==> config.mk <==
export PLATFORM = ihp-sg13g2
export DESIGN_NAME = fetch_decode_stage_flat
export DESIGN_NICKNAME = d
export VERILOG_FILES = /design/src/rtl/fetch_decode_stage_if.sv /design/src/rtl/fetch_decode_stage.sv /design/src/flat_wrapper.sv
export SDC_FILE = /design/constraint.sdc
export NUM_CORES = 1
export LEC_CHECK = 0
export ABC_AREA = 0
export BUFFER_PORTS_ARGS = -buffer_cell sg13g2_buf_4
export CAP_MARGIN = 20
export CORE_MARGIN = 20
export CORE_UTILIZATION = 27
export DETAILED_ROUTE_END_ITERATION = 16
export GPL_ROUTABILITY_DRIVEN = 0
export GPL_TIMING_DRIVEN = 0
export HOLD_SLACK_MARGIN = 0.05
export SKIP_CTS_REPAIR_TIMING = 1
export SLEW_MARGIN = 15
export SYNTH_ARGS = -nofsm -noshare
export SYNTH_HDL_FRONTEND = slang
export SYNTH_SLANG_ARGS = --single-unit
==> constraint.sdc <==
create_clock -name clk -period 3.42 [get_ports clk]
set_input_delay 0.171 -clock clk [delete_from_list [all_inputs] [get_ports clk]]
set_output_delay 0.171 -clock clk [all_outputs]
set_load 0.01 [all_outputs]
==> src/rtl/fetch_decode_stage_if.sv <==
// Bundle between the fetch/decode stage and its neighbours: hazard/redirect control,
// instruction-memory fetch port, and the decoded IF/ID fields toward ControlUnit.
// master = the fetch stage itself, slave = the surrounding pipeline and memory.
interface fetch_decode_stage_if #(
    parameter int ADDR_W = 32
);
    logic              stall;
    logic              redirect;
    logic [ADDR_W-1:0] redirect_pc;
    logic              imem_en;
    logic [ADDR_W-1:0] imem_addr;
    logic [31:0]       imem_rdata;
    logic              id_valid;
    logic [ADDR_W-1:0] id_pc;
    logic [1:0]        op;
    logic [1:0]        inst;
    logic              immediate;
    logic [3:0]        rd;
    logic [3:0]        rs1;
    logic [3:0]        rs2;
    logic [14:0]       imm_field;

    modport master (
        input  stall, redirect, redirect_pc, imem_rdata,
        output imem_en, imem_addr, id_valid, id_pc,
               op, inst, immediate, rd, rs1, rs2, imm_field
    );

    modport slave (
        output stall, redirect, redirect_pc, imem_rdata,
        input  imem_en, imem_addr, id_valid, id_pc,
               op, inst, immediate, rd, rs1, rs2, imm_field
    );
endinterface

==> src/rtl/fetch_decode_stage.sv <==
// Instruction fetch (PC + sync-read imem request) and IF/ID register with field slicing.
// Latency: word at pc=A lands in IF/ID 2 edges later; redirect costs exactly 2 bubbles.
// Backpressure: stall freezes pc, in-flight request and IF/ID; redirect overrides stall.
module fetch_decode_stage #(
    parameter int                ADDR_W    = 32,
    parameter logic [ADDR_W-1:0] RESET_PC  = '0,
    parameter logic [31:0]       NOP_INSTR = 32'h0000_0000
) (
    input  logic                   clk,
    input  logic                   rst,
    fetch_decode_stage_if.master   bus
);
    logic [ADDR_W-1:0] pc;
    logic [ADDR_W-1:0] req_pc_q;
    logic              req_valid_q;
    logic [31:0]       id_instr;
    logic [ADDR_W-1:0] id_pc_q;
    logic              id_valid_q;
    logic [ADDR_W-1:0] target_pc;
    logic              advance;

    // Targets are forced word-aligned so pc can never leave a word boundary.
    assign target_pc = bus.redirect_pc & ~ADDR_W'(3);
    assign advance   = ~bus.stall & ~bus.redirect;

    // Memory only needs to read when the fetch actually moves or restarts;
    // while stalled it keeps rdata, which is the word IF/ID will still need.
    assign bus.imem_en   = ~bus.stall | bus.redirect;
    assign bus.imem_addr = pc;

    // Program counter: restart on redirect, step by one word otherwise (wraps).
    always_ff @(posedge clk or posedge rst) begin
        if (rst) begin
            pc <= RESET_PC;
        end else if (bus.redirect) begin
            pc <= target_pc;
        end else if (advance) begin
            pc <= pc + ADDR_W'(4);
        end
    end

    // Fetch-in-flight tracker: remembers which address the memory is returning next
    // and whether that word is on the correct path.
    always_ff @(posedge clk or posedge rst) begin
        if (rst) begin
            req_pc_q    <= '0;
            req_valid_q <= 1'b0;
        end else if (bus.redirect) begin
            req_valid_q <= 1'b0;
        end else if (advance) begin
            req_pc_q    <= pc;
            req_valid_q <= 1'b1;
        end
    end

    // IF/ID register: captures the returned word, or a NOP bubble when the
    // in-flight word was never requested or belongs to a flushed path.
    always_ff @(posedge clk or posedge rst) begin
        if (rst) begin
            id_instr   <= NOP_INSTR;
            id_pc_q    <= '0;
            id_valid_q <= 1'b0;
        end else if (bus.redirect) begin
            id_instr   <= NOP_INSTR;
            id_valid_q <= 1'b0;
        end else if (advance) begin
            id_instr   <= req_valid_q ? bus.imem_rdata : NOP_INSTR;
            id_pc_q    <= req_pc_q;
            id_valid_q <= req_valid_q;
        end
    end

    assign bus.id_valid  = id_valid_q;
    assign bus.id_pc     = id_pc_q;
    assign bus.op        = id_instr[31:30];
    assign bus.inst      = id_instr[29:28];
    assign bus.immediate = id_instr[27];
    assign bus.rd        = id_instr[26:23];
    assign bus.rs1       = id_instr[22:19];
    assign bus.rs2       = id_instr[18:15];
    assign bus.imm_field = id_instr[14:0];
endmodule

==> src/flat_wrapper.sv <==
// flat-port wrapper written by rule: the top's interface ports become plain ports
module fetch_decode_stage_flat 
#(
    parameter int                ADDR_W    = 32,
    parameter logic [ADDR_W-1:0] RESET_PC  = '0,
    parameter logic [31:0]       NOP_INSTR = 32'h0000_0000
)
  (clk, rst, bus_stall, bus_redirect, bus_redirect_pc, bus_imem_rdata, bus_imem_en, bus_imem_addr, bus_id_valid, bus_id_pc, bus_op, bus_inst, bus_immediate, bus_rd, bus_rs1, bus_rs2, bus_imm_field);
  fetch_decode_stage_if #(.ADDR_W(ADDR_W)) bus_i ();
  input  logic clk;
  input  logic rst;
  input wire logic [$bits(bus_i.stall)-1:0] bus_stall;
  input wire logic [$bits(bus_i.redirect)-1:0] bus_redirect;
  input wire logic [$bits(bus_i.redirect_pc)-1:0] bus_redirect_pc;
  input wire logic [$bits(bus_i.imem_rdata)-1:0] bus_imem_rdata;
  output wire logic [$bits(bus_i.imem_en)-1:0] bus_imem_en;
  output wire logic [$bits(bus_i.imem_addr)-1:0] bus_imem_addr;
  output wire logic [$bits(bus_i.id_valid)-1:0] bus_id_valid;
  output wire logic [$bits(bus_i.id_pc)-1:0] bus_id_pc;
  output wire logic [$bits(bus_i.op)-1:0] bus_op;
  output wire logic [$bits(bus_i.inst)-1:0] bus_inst;
  output wire logic [$bits(bus_i.immediate)-1:0] bus_immediate;
  output wire logic [$bits(bus_i.rd)-1:0] bus_rd;
  output wire logic [$bits(bus_i.rs1)-1:0] bus_rs1;
  output wire logic [$bits(bus_i.rs2)-1:0] bus_rs2;
  output wire logic [$bits(bus_i.imm_field)-1:0] bus_imm_field;
  assign bus_i.stall = bus_stall;
  assign bus_i.redirect = bus_redirect;
  assign bus_i.redirect_pc = bus_redirect_pc;
  assign bus_i.imem_rdata = bus_imem_rdata;
  assign bus_imem_en = bus_i.imem_en;
  assign bus_imem_addr = bus_i.imem_addr;
  assign bus_id_valid = bus_i.id_valid;
  assign bus_id_pc = bus_i.id_pc;
  assign bus_op = bus_i.op;
  assign bus_inst = bus_i.inst;
  assign bus_immediate = bus_i.immediate;
  assign bus_rd = bus_i.rd;
  assign bus_rs1 = bus_i.rs1;
  assign bus_rs2 = bus_i.rs2;
  assign bus_imm_field = bus_i.imm_field;
  fetch_decode_stage #(.ADDR_W(ADDR_W), .RESET_PC(RESET_PC), .NOP_INSTR(NOP_INSTR)) u_core (.clk(clk), .rst(rst), .bus(bus_i));
endmodule
; ---- After elaboration in Yosys (flattened, before gate mapping)
; Index checks and enable logic that the tools add are counted.
[op_classes]
add_sub_neg = 1
n_mul = 0
div = 0
order_cmp = 0
n_eq_ne = 0
n_shift = 0
n_mux = 9
bitwise_logic = 4
n_reduce_logical = 2
[ops]
columns = operator, n
row1 = $mux W32, 5
row2 = $add A32 B3 Y32 const B, 1
row3 = $mux W1, 4
row4 = $not A1 Y1, 2
row5 = $reduce_and A2 Y1, 1
row6 = $reduce_bool A2 Y1, 1
row7 = $and A1 B1 Y1, 1
row8 = $or A1 B1 Y1, 1
[totals]
ff_bits = 130
latch_bits = 0
ram_bits = 0
mem_bits_ro = 0
input_bits = 68
out_inout_bits = 98
word_cells = 22
n_memories = 0

; ---- Longest topological paths before layout
; Gate-level depths: netlist (run 1).
[depth]
depth_word = 4
mapped_depth = 7
depth_no_buf = 5

; ---- Least setup slack after synthesis (run 1)
; Ideal clock, no wire load.
[synth_path]
path_type = register to register
from = reg u_core.pc[3] (netlist: u_core.bus.imem_addr[3])
to = reg u_core.pc[26] (netlist: u_core.bus.imem_addr[26])
setup_ps = 128
arrival_ps = 1068
required_time_ps = 3292
setup_slack_ps = 2224
stages_incl_launch_ff = 7
path_buffers = 1
synth_period_minus_slack_ps = 1196
path_cell_list = dfrbpq_1 nand3b_1 nor3_2 buf_8 nand4_1 xor2_1 o21ai_1
[synth_via]
elab_chain_cells = 3
[synth_lines]
columns = element, line_no
row1 = from (decl), fetch_decode_stage.sv:13  ; logic [ADDR_W-1:0] pc;
row2 = from (signal assigned), fetch_decode_stage.sv:36  ; pc <= target_pc;
row3 = from (signal assigned), fetch_decode_stage.sv:38  ; pc <= pc + ADDR_W'(4);
row4 = $add A32 B3 Y32, fetch_decode_stage.sv:38
row5 = $mux W32, fetch_decode_stage.sv:37  ; end else if (advance) begin
row6 = $mux W32, fetch_decode_stage.sv:35  ; end else if (bus.redirect) begin
; No other way between the ends. The select of a mux whose other input is x is not followed.
; A chain may end at the register's enable or synchronous reset.

; ---- Worst setup path after layout (run 1)
[layout_path]
from = reg u_core.pc[3] (netlist: u_core.bus.imem_addr[3])
to = reg u_core.pc[31] (netlist: u_core.bus.imem_addr[31])
; The elaborated chain is that of the path after synthesis.

==> run summary, run 1 <==
maxcap violations: 0
status: complete, but fails checks
min cycle time layout: 1910 ps
Logic pwr share: 10.5%
DP HPWL: 18500 um
Critical Path RT: 3680 ps
I/O Buffers: 159
Critical Path Fanout Max: 7
Ports: 166
cell accounting for the most synthesized area: dfrbpq_1
most frequent cells in the layout: buf_4 (161), dfrbpq_1 (124), dlygate4sd3_1 (65), buf_1 (64), mux2_1 (60)
worst rel slew slack: 80.5%
area of the multi-input gates: 2890 um^2
pin count of the biggest net entering global routing: 17
startpoint types: register
Net Sw Frac: 17.4%
Mapped Cells: 426
clk_skew: 17.0 ps
violated checks: max-fanout violations
post-synthesis xor/xnor area fraction: 3.85%
Placed Cells incl. Taps: 630
Synth Flop Type: dfrbpq_1
top post-synthesis cells by area: dfrbpq_1 (65%), mux2_1 (12%), a22oi_1 (3.9%)
CTS Root Buffer Type: buf_8
max-fanout violation count: 1
unrepaired setup endpoints after global routing: no
Pre-antenna DRT Iters: 4
Pins Over Slew Limit: 0
VDD IR max: 3060 uV
DRT iter0 DRCs: 181
global-route wire length before repair: 34500 um
clk sinks: 124
die area: 51400 um^2
power share of the sequential group: 48.6%
critical path class: register to register
Antenna Nets Post-Route: 0
NumNets Final: 814
antenna violations before repair: 0
area delta synth->final: 55.5%
Taps Inserted: 0
vias in the first global route: 4381
GRT overflow: 0
fmax: 522 MHz
cts bufs inserted: 49
htree depth: 5
complex-gate fraction of the synthesized area: 6.89%
crit end category: register
WL final: 25200 um
Skew-Pair Late Insertion Delay: 380 ps
Initial Util: 27.9%
final worst path period share: 56.0%
Avg Inst Size Synth: 22.1 um^2
power per standard cell area: 325 nW/um^2
proportion of synthesized area in mux cells: 11.6%
filler instances: 1932
Synth top area share: 64.5%
share of layout cells above drive strength 1: 28.7%
Hold Fails Final Rpt: 0
Metal4 wire length: 249 um
Netlist cell types: 28
antenna cells: 0
Vias/cell: 5.63
most common cell after layout, fill and taps aside: buf_4
simple-gate share of the synthesized area: 8.38%
deepest clock path buffer count: 3
sequential cell area: 6070 um^2
Die H: 227 um
hold slack final: 145 ps
leak pwr: 1340 nW
Hold WC Path Type: input pin to register
Total GRT Usage: 6.19%
routed len/inst: 33.6 um
synthesized flop and latch total: 124
internal power: 3.92 mW
FP Rows: 48
main combinational cell family by area after synthesis: multiplexers
Final Instance Count excl. Fillers: 748
clock power share: 40.8%
CORE AREA: 33800 um^2
wire length on Metal2: 13100 um
worst path arrival time: 2170 ps
Synth Warn #: 1
Seq/Total Area, Yosys: 64.5%
Max Used Layer: Metal4
CTS tree: done
switching power of the nets: 0.828 mW
final setup vio count: 0
Worst-path clk slew: 30 ps
Worst Max-Slew Pin Slew: 490 ps
DR WL Metal3: 11900 um
Core Util, Final: 43.3%
via count: 4211
Residual DRC: 0
mapped cell area: 9410 um^2
Die Span X: 227 um
-- layout make-up --
class / count / area share (%)
multi-input combinational: 236 / 19.7
timing repair buffer: 266 / 25.1
clock buffer: 49 / 10.3
tie: 4 / 0.198
inverter: 38 / 1.41
buffer: 27 / 1.61
clock inverter: 4 / 0.149
sequential: 124 / 41.5
-- logic make-up (layout without fill, tap and decap cells) --
family                    Yosys count  after routing
AOI/OAI and AO/OA                  64             64
xor gates and xnor gates           25             25
buffers and inverters              65            384
DFF                               124            124
muxes                              60             60
other                               1              4
and+or+nand+nor                    87             87
-- Yosys cell counts (2+ instances only) --
cell	n
a21o_1	2
a22oi_1	34
and2_1	3
buf_1	22
buf_4	2
dfrbpq_1	124
inv_1	38
mux2_1	60
nand2_1	35
nand3_1	19
nand3b_1	2
nand4_1	7
nor2_1	6
nor2b_1	5
nor3_2	2
o21ai_1	27
or4_1	4
xnor2_1	5
xor2_1	20
-- sequential cells by signal (all words and copies together) (netlist names) --
signal and flops:
u_core.id_instr 32, u_core.bus.id_valid 1, u_core.bus.imem_addr 30, u_core.req_valid_q 1
u_core.req_pc_q 30, u_core.bus.id_pc 30
-- layer usage --
metal   GRT usage (%)  vias up
Metal1              -     2220
Metal3           10.9       44
Metal2           14.2     1947
Metal4              0        0
Metal5              0        -
-- stage by stage --
stage	TNS, ps	instance area, um^2	setup slack, ps	power [mW]
after detailed placement	0	12000	1590	2.78
after global routing	0	14600	1350	4.91
after global placement	-3750	11700	-70.7	2.78
after floorplan	0	9440	919	2.50
after CTS	0	13600	1570	4.74
final	0	14600	1510	4.75
-- critical path, stage by stage, from the launching register on --
cell	delay, ps
dfrbpq_1	250
nand3b_1	260
nor3_2	360
nand4_1	300
or4_1	220
nand3_1	50
dlygate4sd3_1	360
-- power groups by stage --
stage | combinational [mW] | clock [mW] | sequential, mW
2_1_floorplan | 0.164 | 0 | 2.33
3_3_place_gp | 0.440 | 0 | 2.34
3_5_place_dp | 0.460 | 0 | 2.32
4_1_cts | 0.459 | 1.96 | 2.31
5_1_grt | 0.543 | 2.04 | 2.33
6_report | 0.501 | 1.94 | 2.31
-- final timing paths --
check / start / end / slack [ps] / cells past startpoint
worst max-delay path: u_core.bus.imem_addr[3]$_DFFE_PP0P_ / u_core.bus.imem_addr[31]$_DFFE_PP0P_ / 1510 / 6
worst min-delay path: bus_redirect / u_core.bus.imem_addr[27]$_DFFE_PP0P_ / 140 / 4
worst max register to register: u_core.bus.imem_addr[3]$_DFFE_PP0P_ / u_core.bus.imem_addr[31]$_DFFE_PP0P_ / 1510 / 6
worst min register to register: u_core.req_valid_q$_DFFE_PP0P_ / u_core.req_valid_q$_DFFE_PP0P_ / 310 / 2
max in group asynchronous: rst / u_core.bus.imem_addr[28]$_DFFE_PP0P_ / 2340 / 7
min in group asynchronous: rst / u_core.req_pc_q[16]$_DFFE_PP0P_ / 160 / 3
Power figures use the tool's default switching activity.
==> run 2: changes to the inputs <==
- clock period: 3.42 -> 1.7 ns (I/O delays scaled with it)
==> run 2 against run 1 <==
Effect of this change: the run still ends with max-fanout violations unresolved; combinational power up 100%; sequential cell count unchanged; sequential power up 100%; clock-buffer cell count stayed put; clock skew fell by 12 ps; global-route usage is essentially flat; utilization is 0.21 points higher; final area up 0.48%; critical path type unchanged; critical endpoint unchanged; highest routed layer is now Metal5.
==> run summary, run 2 (synthesis results as in run 1) <==
Die H: 227 um
status: complete, but fails checks
Hold WC Path Type: input pin to asynchronous set/reset pin
share of layout cells above drive strength 1: 28.8%
leak pwr: 1340 nW
final setup vio count: 0
via count: 4295
htree depth: 5
cell area after layout: 14700 um^2
wire length on Metal2: 13300 um
maxcap violations: 0
DR WL Metal3: 11800 um
vias in the first global route: 4388
fmax: 652 MHz
Placed Cells incl. Taps: 631
I/O Buffers: 159
Antenna Nets Post-Route: 0
worst path arrival time: 1780 ps
Core Util, Final: 43.5%
Total GRT Usage: 6.24%
global-route wire length before repair: 34900 um
CORE AREA: 33800 um^2
Placed Instance Area: 12100 um^2
Hold Fails Final Rpt: 0
Taps Inserted: 0
Vias/cell: 5.70
GRT overflow: 0
Max Used Layer: Metal5
antenna violations before repair: 0
worst rel slew slack: 81.6%
CTS Root Buffer Type: buf_8
area delta synth->final: 56.2%
Final Instance Count excl. Fillers: 754
Pre-antenna DRT Iters: 5
min cycle time layout: 1530 ps
CP max-delay cell: dfrbpq_1
power per standard cell area: 651 nW/um^2
DRT iter0 DRCs: 208
WL final: 25500 um
antenna cells: 0
clk_skew: 5.35 ps
Ports: 166
critical path's largest stage delay: 240 ps
die area: 51400 um^2
Post-Place Setup Slack: -149 ps
Critical Path Fanout Max: 8
NumNets Final: 820
cell chain of the critical path: nand3_1 -> nor3_2 -> buf_1 -> nand4_1 -> or4_1 -> nand3_1
most frequent CP cell: nand3_1
FP Rows: 48
pin count of the biggest net entering global routing: 17
deepest clock path buffer count: 3
Critical Path RT: 1950 ps
Initial Util: 27.9%
clk sinks: 124
Residual DRC: 0
cts bufs inserted: 49
Biggest register: u_core.id_instr
Die Span X: 227 um
most frequent cells in the layout: buf_4 (162), dfrbpq_1 (124), buf_1 (67), dlygate4sd3_1 (67), mux2_1 (60)
Metal4 wire length: 440 um
max-fanout violation count: 1
Worst-path clk slew: 20 ps
startpoint types: register
critical path class: register to register
max FFs per register: 32
Pins Over Slew Limit: 0
routed len/inst: 33.9 um
CTS tree: done
unrepaired setup endpoints after global routing: no
Worst Max-Slew Pin Slew: 460 ps
final worst path period share: 90.2%
Skew-Pair Late Insertion Delay: 360 ps
DP HPWL: 18500 um
Pwr Total: 9.57 mW
setup TNS: 0 ps
most common cell after layout, fill and taps aside: buf_4
crit end category: register
Worst Setup Slack, final: 167 ps
violated checks: max-fanout violations
hold slack final: 257 ps
VDD IR max: 6250 uV
## run 2: cell types whose count changed in the layout (fill, tap and decap cells not counted)
cell,before,now
buf_1,64,67
buf_4,161,162
dlygate4sd3_1,65,67
inv_1,42,41
inv_2,0,1
## run 2: worst paths after layout
check,to,startpoint,slack (ps),cells after the start
worst max-delay path,u_core.bus.imem_addr[31]$_DFFE_PP0P_,u_core.bus.imem_addr[9]$_DFFE_PP0P_,170,6
min in group clk,u_core.bus.imem_addr[25]$_DFFE_PP0P_,bus_redirect_pc[25],270,4
max in group asynchronous,u_core.bus.id_pc[31]$_DFFE_PP0P_,rst,840,6
worst min-delay path,u_core.bus.id_pc[5]$_DFFE_PP0P_,rst,260,4
worst min register to register,u_core.req_valid_q$_DFFE_PP0P_,u_core.req_valid_q$_DFFE_PP0P_,290,2
worst max register to register,u_core.bus.imem_addr[31]$_DFFE_PP0P_,u_core.bus.imem_addr[9]$_DFFE_PP0P_,170,6
## run 2: critical path, delay by kind of cell, from the launching register on
family        cells  cell delay, ps
flops             1             240
buf+inv           1             230
simple gates      5             950
## run 2: per-layer routing
layer   track usage, %  vias to the layer above
Metal1               -                     2219
Metal5               0                        -
Metal4               0                        7
Metal2            14.6                     2001
Metal3            10.7                       68
## run 2: cell type report
| type | count | area (um^2) |
|---|---|---|
| Clock inverter | 4 | 21.8 |
| Inverter | 38 | 209 |
| Fill cell | 1935 | 19100 |
| Buffer | 27 | 236 |
| Sequential cell | 124 | 6070 |
| Clock buffer | 49 | 1500 |
| Multi-Input combinational cell | 236 | 2890 |
| Timing Repair Buffer | 272 | 3740 |
| Tie cell | 4 | 29.0 |
## run 2: where the power goes
group          switching (mW)  internal, mW
Clock                    1.11          2.79
Combinational           0.372         0.650
Sequential              0.188          4.46
==> run 3: changes to the inputs <==
- BUFFER_PORTS_ARGS: -buffer_cell sg13g2_buf_4 -> unset
- DONT_BUFFER_PORTS: unset -> 1
==> run 3 against run 2 <==
Effect of this change: the flow still finishes with violations (max-fanout violations); combinational power decreased by 48%; clock-buffer cell count unchanged; non-clock buffer count decreased by 155; routed wire length down 1.3%; sequential power increased by 3%; global-route usage is 0.25 points lower; via count fell by 8.5%; worst setup slack improved by 23 ps; final area fell by 15%; power fell by 3.5%; largest cell class unchanged; largest power group unchanged.
==> run summary, run 3 (synthesis results as in run 1) <==
max-fanout violation count: 1
antenna cells: 0
unrepaired setup endpoints after global routing: no
Hold WC Path Type: input pin to asynchronous set/reset pin
die area: 51400 um^2
max FFs per register: 32
area of the multi-input gates: 2890 um^2
Vias/cell: 6.56
cell area after layout: 12500 um^2
final worst path period share: 88.8%
CTS Root Buffer Type: buf_8
most frequent cells in the layout: dfrbpq_1 (124), buf_1 (68), dlygate4sd3_1 (66), mux2_1 (60), inv_1 (41)
crit end category: register
reg2reg end: u_core.bus.imem_addr[31]$_DFFE_PP0P_
maxcap violations: 0
Reg2Reg Setup Slack: 190 ps
NumNets Final: 665
filler instances: 2018
Hold Fails Final Rpt: 0
Taps Inserted: 0
via count: 3930
CORE AREA: 33800 um^2
min cycle time layout: 1510 ps
status: complete, but fails checks
worst r2r path cells: 7
Die H: 227 um
DRT iter0 DRCs: 264
vias in the first global route: 3779
Residual DRC: 0
Skew-Pair Late Insertion Delay: 360 ps
Pins Over Slew Limit: 0
worst path arrival time: 1760 ps
Worst-path clk slew: 30 ps
antenna violations before repair: 0
setup TNS: 0 ps
cell chain of the critical path: nand3_1 -> buf_4 -> nor3_2 -> buf_1 -> nand4_1 -> or4_1 -> nand3_1
area delta synth->final: 32.3%
most common cell after layout, fill and taps aside: dfrbpq_1
clk sinks: 124
fmax: 663 MHz
Critical Path RT: 1950 ps
Pre-antenna DRT Iters: 4
worst r2r src: u_core.bus.imem_addr[9]$_DFFE_PP0P_
Die Span X: 227 um
VDD IR max: 7610 uV
routed len/inst: 42.1 um
critical path's largest stage delay: 270 ps
CTS tree: done
leak pwr: 1440 nW
worst rel slew slack: 81.0%
Ports: 166
startpoint types: register
FP Rows: 48
htree depth: 5
Worst Max-Slew Pin Slew: 477 ps
Biggest register: u_core.id_instr
Post-Place Setup Slack: -226 ps
most frequent CP cell: nand3_1
I/O Buffers: 0
share of layout cells above drive strength 1: 10.4%
Initial Util: 27.9%
Placed Instance Area: 9760 um^2
deepest clock path buffer count: 3
critical path class: register to register
global-route wire length before repair: 33000 um
power per standard cell area: 741 nW/um^2
pin count of the biggest net entering global routing: 17
hold slack final: 44.0 ps
GRT overflow: 0
CP max-delay cell: dfrbpq_1
WL final: 25200 um
sequential cell area: 6070 um^2
DP HPWL: 18100 um
Worst Setup Slack, final: 191 ps
Critical Path Fanout Max: 8
cts bufs inserted: 49
Antenna Nets Post-Route: 0
clk_skew: 6.85 ps
final setup vio count: 0
violated checks: max-fanout violations
Total GRT Usage: 5.98%
[run 3: cell count changes in the layout (fill, tap and decap cells not counted), sizes merged]
cell | before | now
buf | 280 | 126
dlygate4sd3 | 67 | 66
[run 3: worst max path at each step]
| stage | startpoint | endpoint | slack [ps] |
|---|---|---|---|
| detailed placement | u_core.bus.imem_addr[3]$_DFFE_PP0P_ | u_core.bus.imem_addr[16]$_DFFE_PP0P_ | -230 |
| CTS | u_core.bus.imem_addr[3]$_DFFE_PP0P_ | u_core.bus.imem_addr[26]$_DFFE_PP0P_ | -230 |
| global route | u_core.bus.imem_addr[9]$_DFFE_PP0P_ | u_core.bus.imem_addr[30]$_DFFE_PP0P_ | 50 |
| floorplan | rst | u_core.bus.id_pc[10]$_DFFE_PP0P_ | 320 |
| global placement | rst | u_core.req_pc_q[23]$_DFFE_PP0P_ | -70 |
| finish | u_core.bus.imem_addr[9]$_DFFE_PP0P_ | u_core.bus.imem_addr[31]$_DFFE_PP0P_ | 190 |
[run 3: layer usage]
metal / track usage (%) / vias up / part of all wire, % / wire length [um]
Metal5: 0 / - / 0 / 0
Metal4: 0.0513 / 0 / 3.0 / 754
Metal3: 9.79 / 111 / 44 / 11200
Metal2: 14.6 / 1904 / 53 / 13300
Metal1: - / 1915 / - / -
[run 3: cell type report]
type                            count  share of cell area (%)
Clock buffer                       49                    12.1
Clock inverter                      4                   0.175
Tie cell                            4                   0.233
Inverter                           38                    1.68
Timing Repair Buffer              117                    11.9
Sequential cell                   124                    48.8
Buffer                             27                    1.89
Multi-Input combinational cell    236                    23.2
[run 3: worst max-delay path: cells and delay by family, from the launching register on]
family,cells,cell delay [ps]
buf+inv,2,340
simple gates,5,780
flops,1,270
[run 3: where the power goes]
part	internal, mW	switching (mW)
sequential	4.46	0.297
clock	2.79	1.15
combinational	0.325	0.206
[run 3: per-stage QoR]
| step | total power, mW | std cells | util, % |
|---|---|---|---|
| CTS | 9.17 | 526 | 33.4 |
| global route | 9.53 | 599 | 36.9 |
| floorplan | 5.01 | 429 | - |
| finish | 9.23 | 599 | 36.9 |
| detailed placement | 5.22 | 473 | 28.9 |
| global placement | 5.18 | 429 | 27.9 |
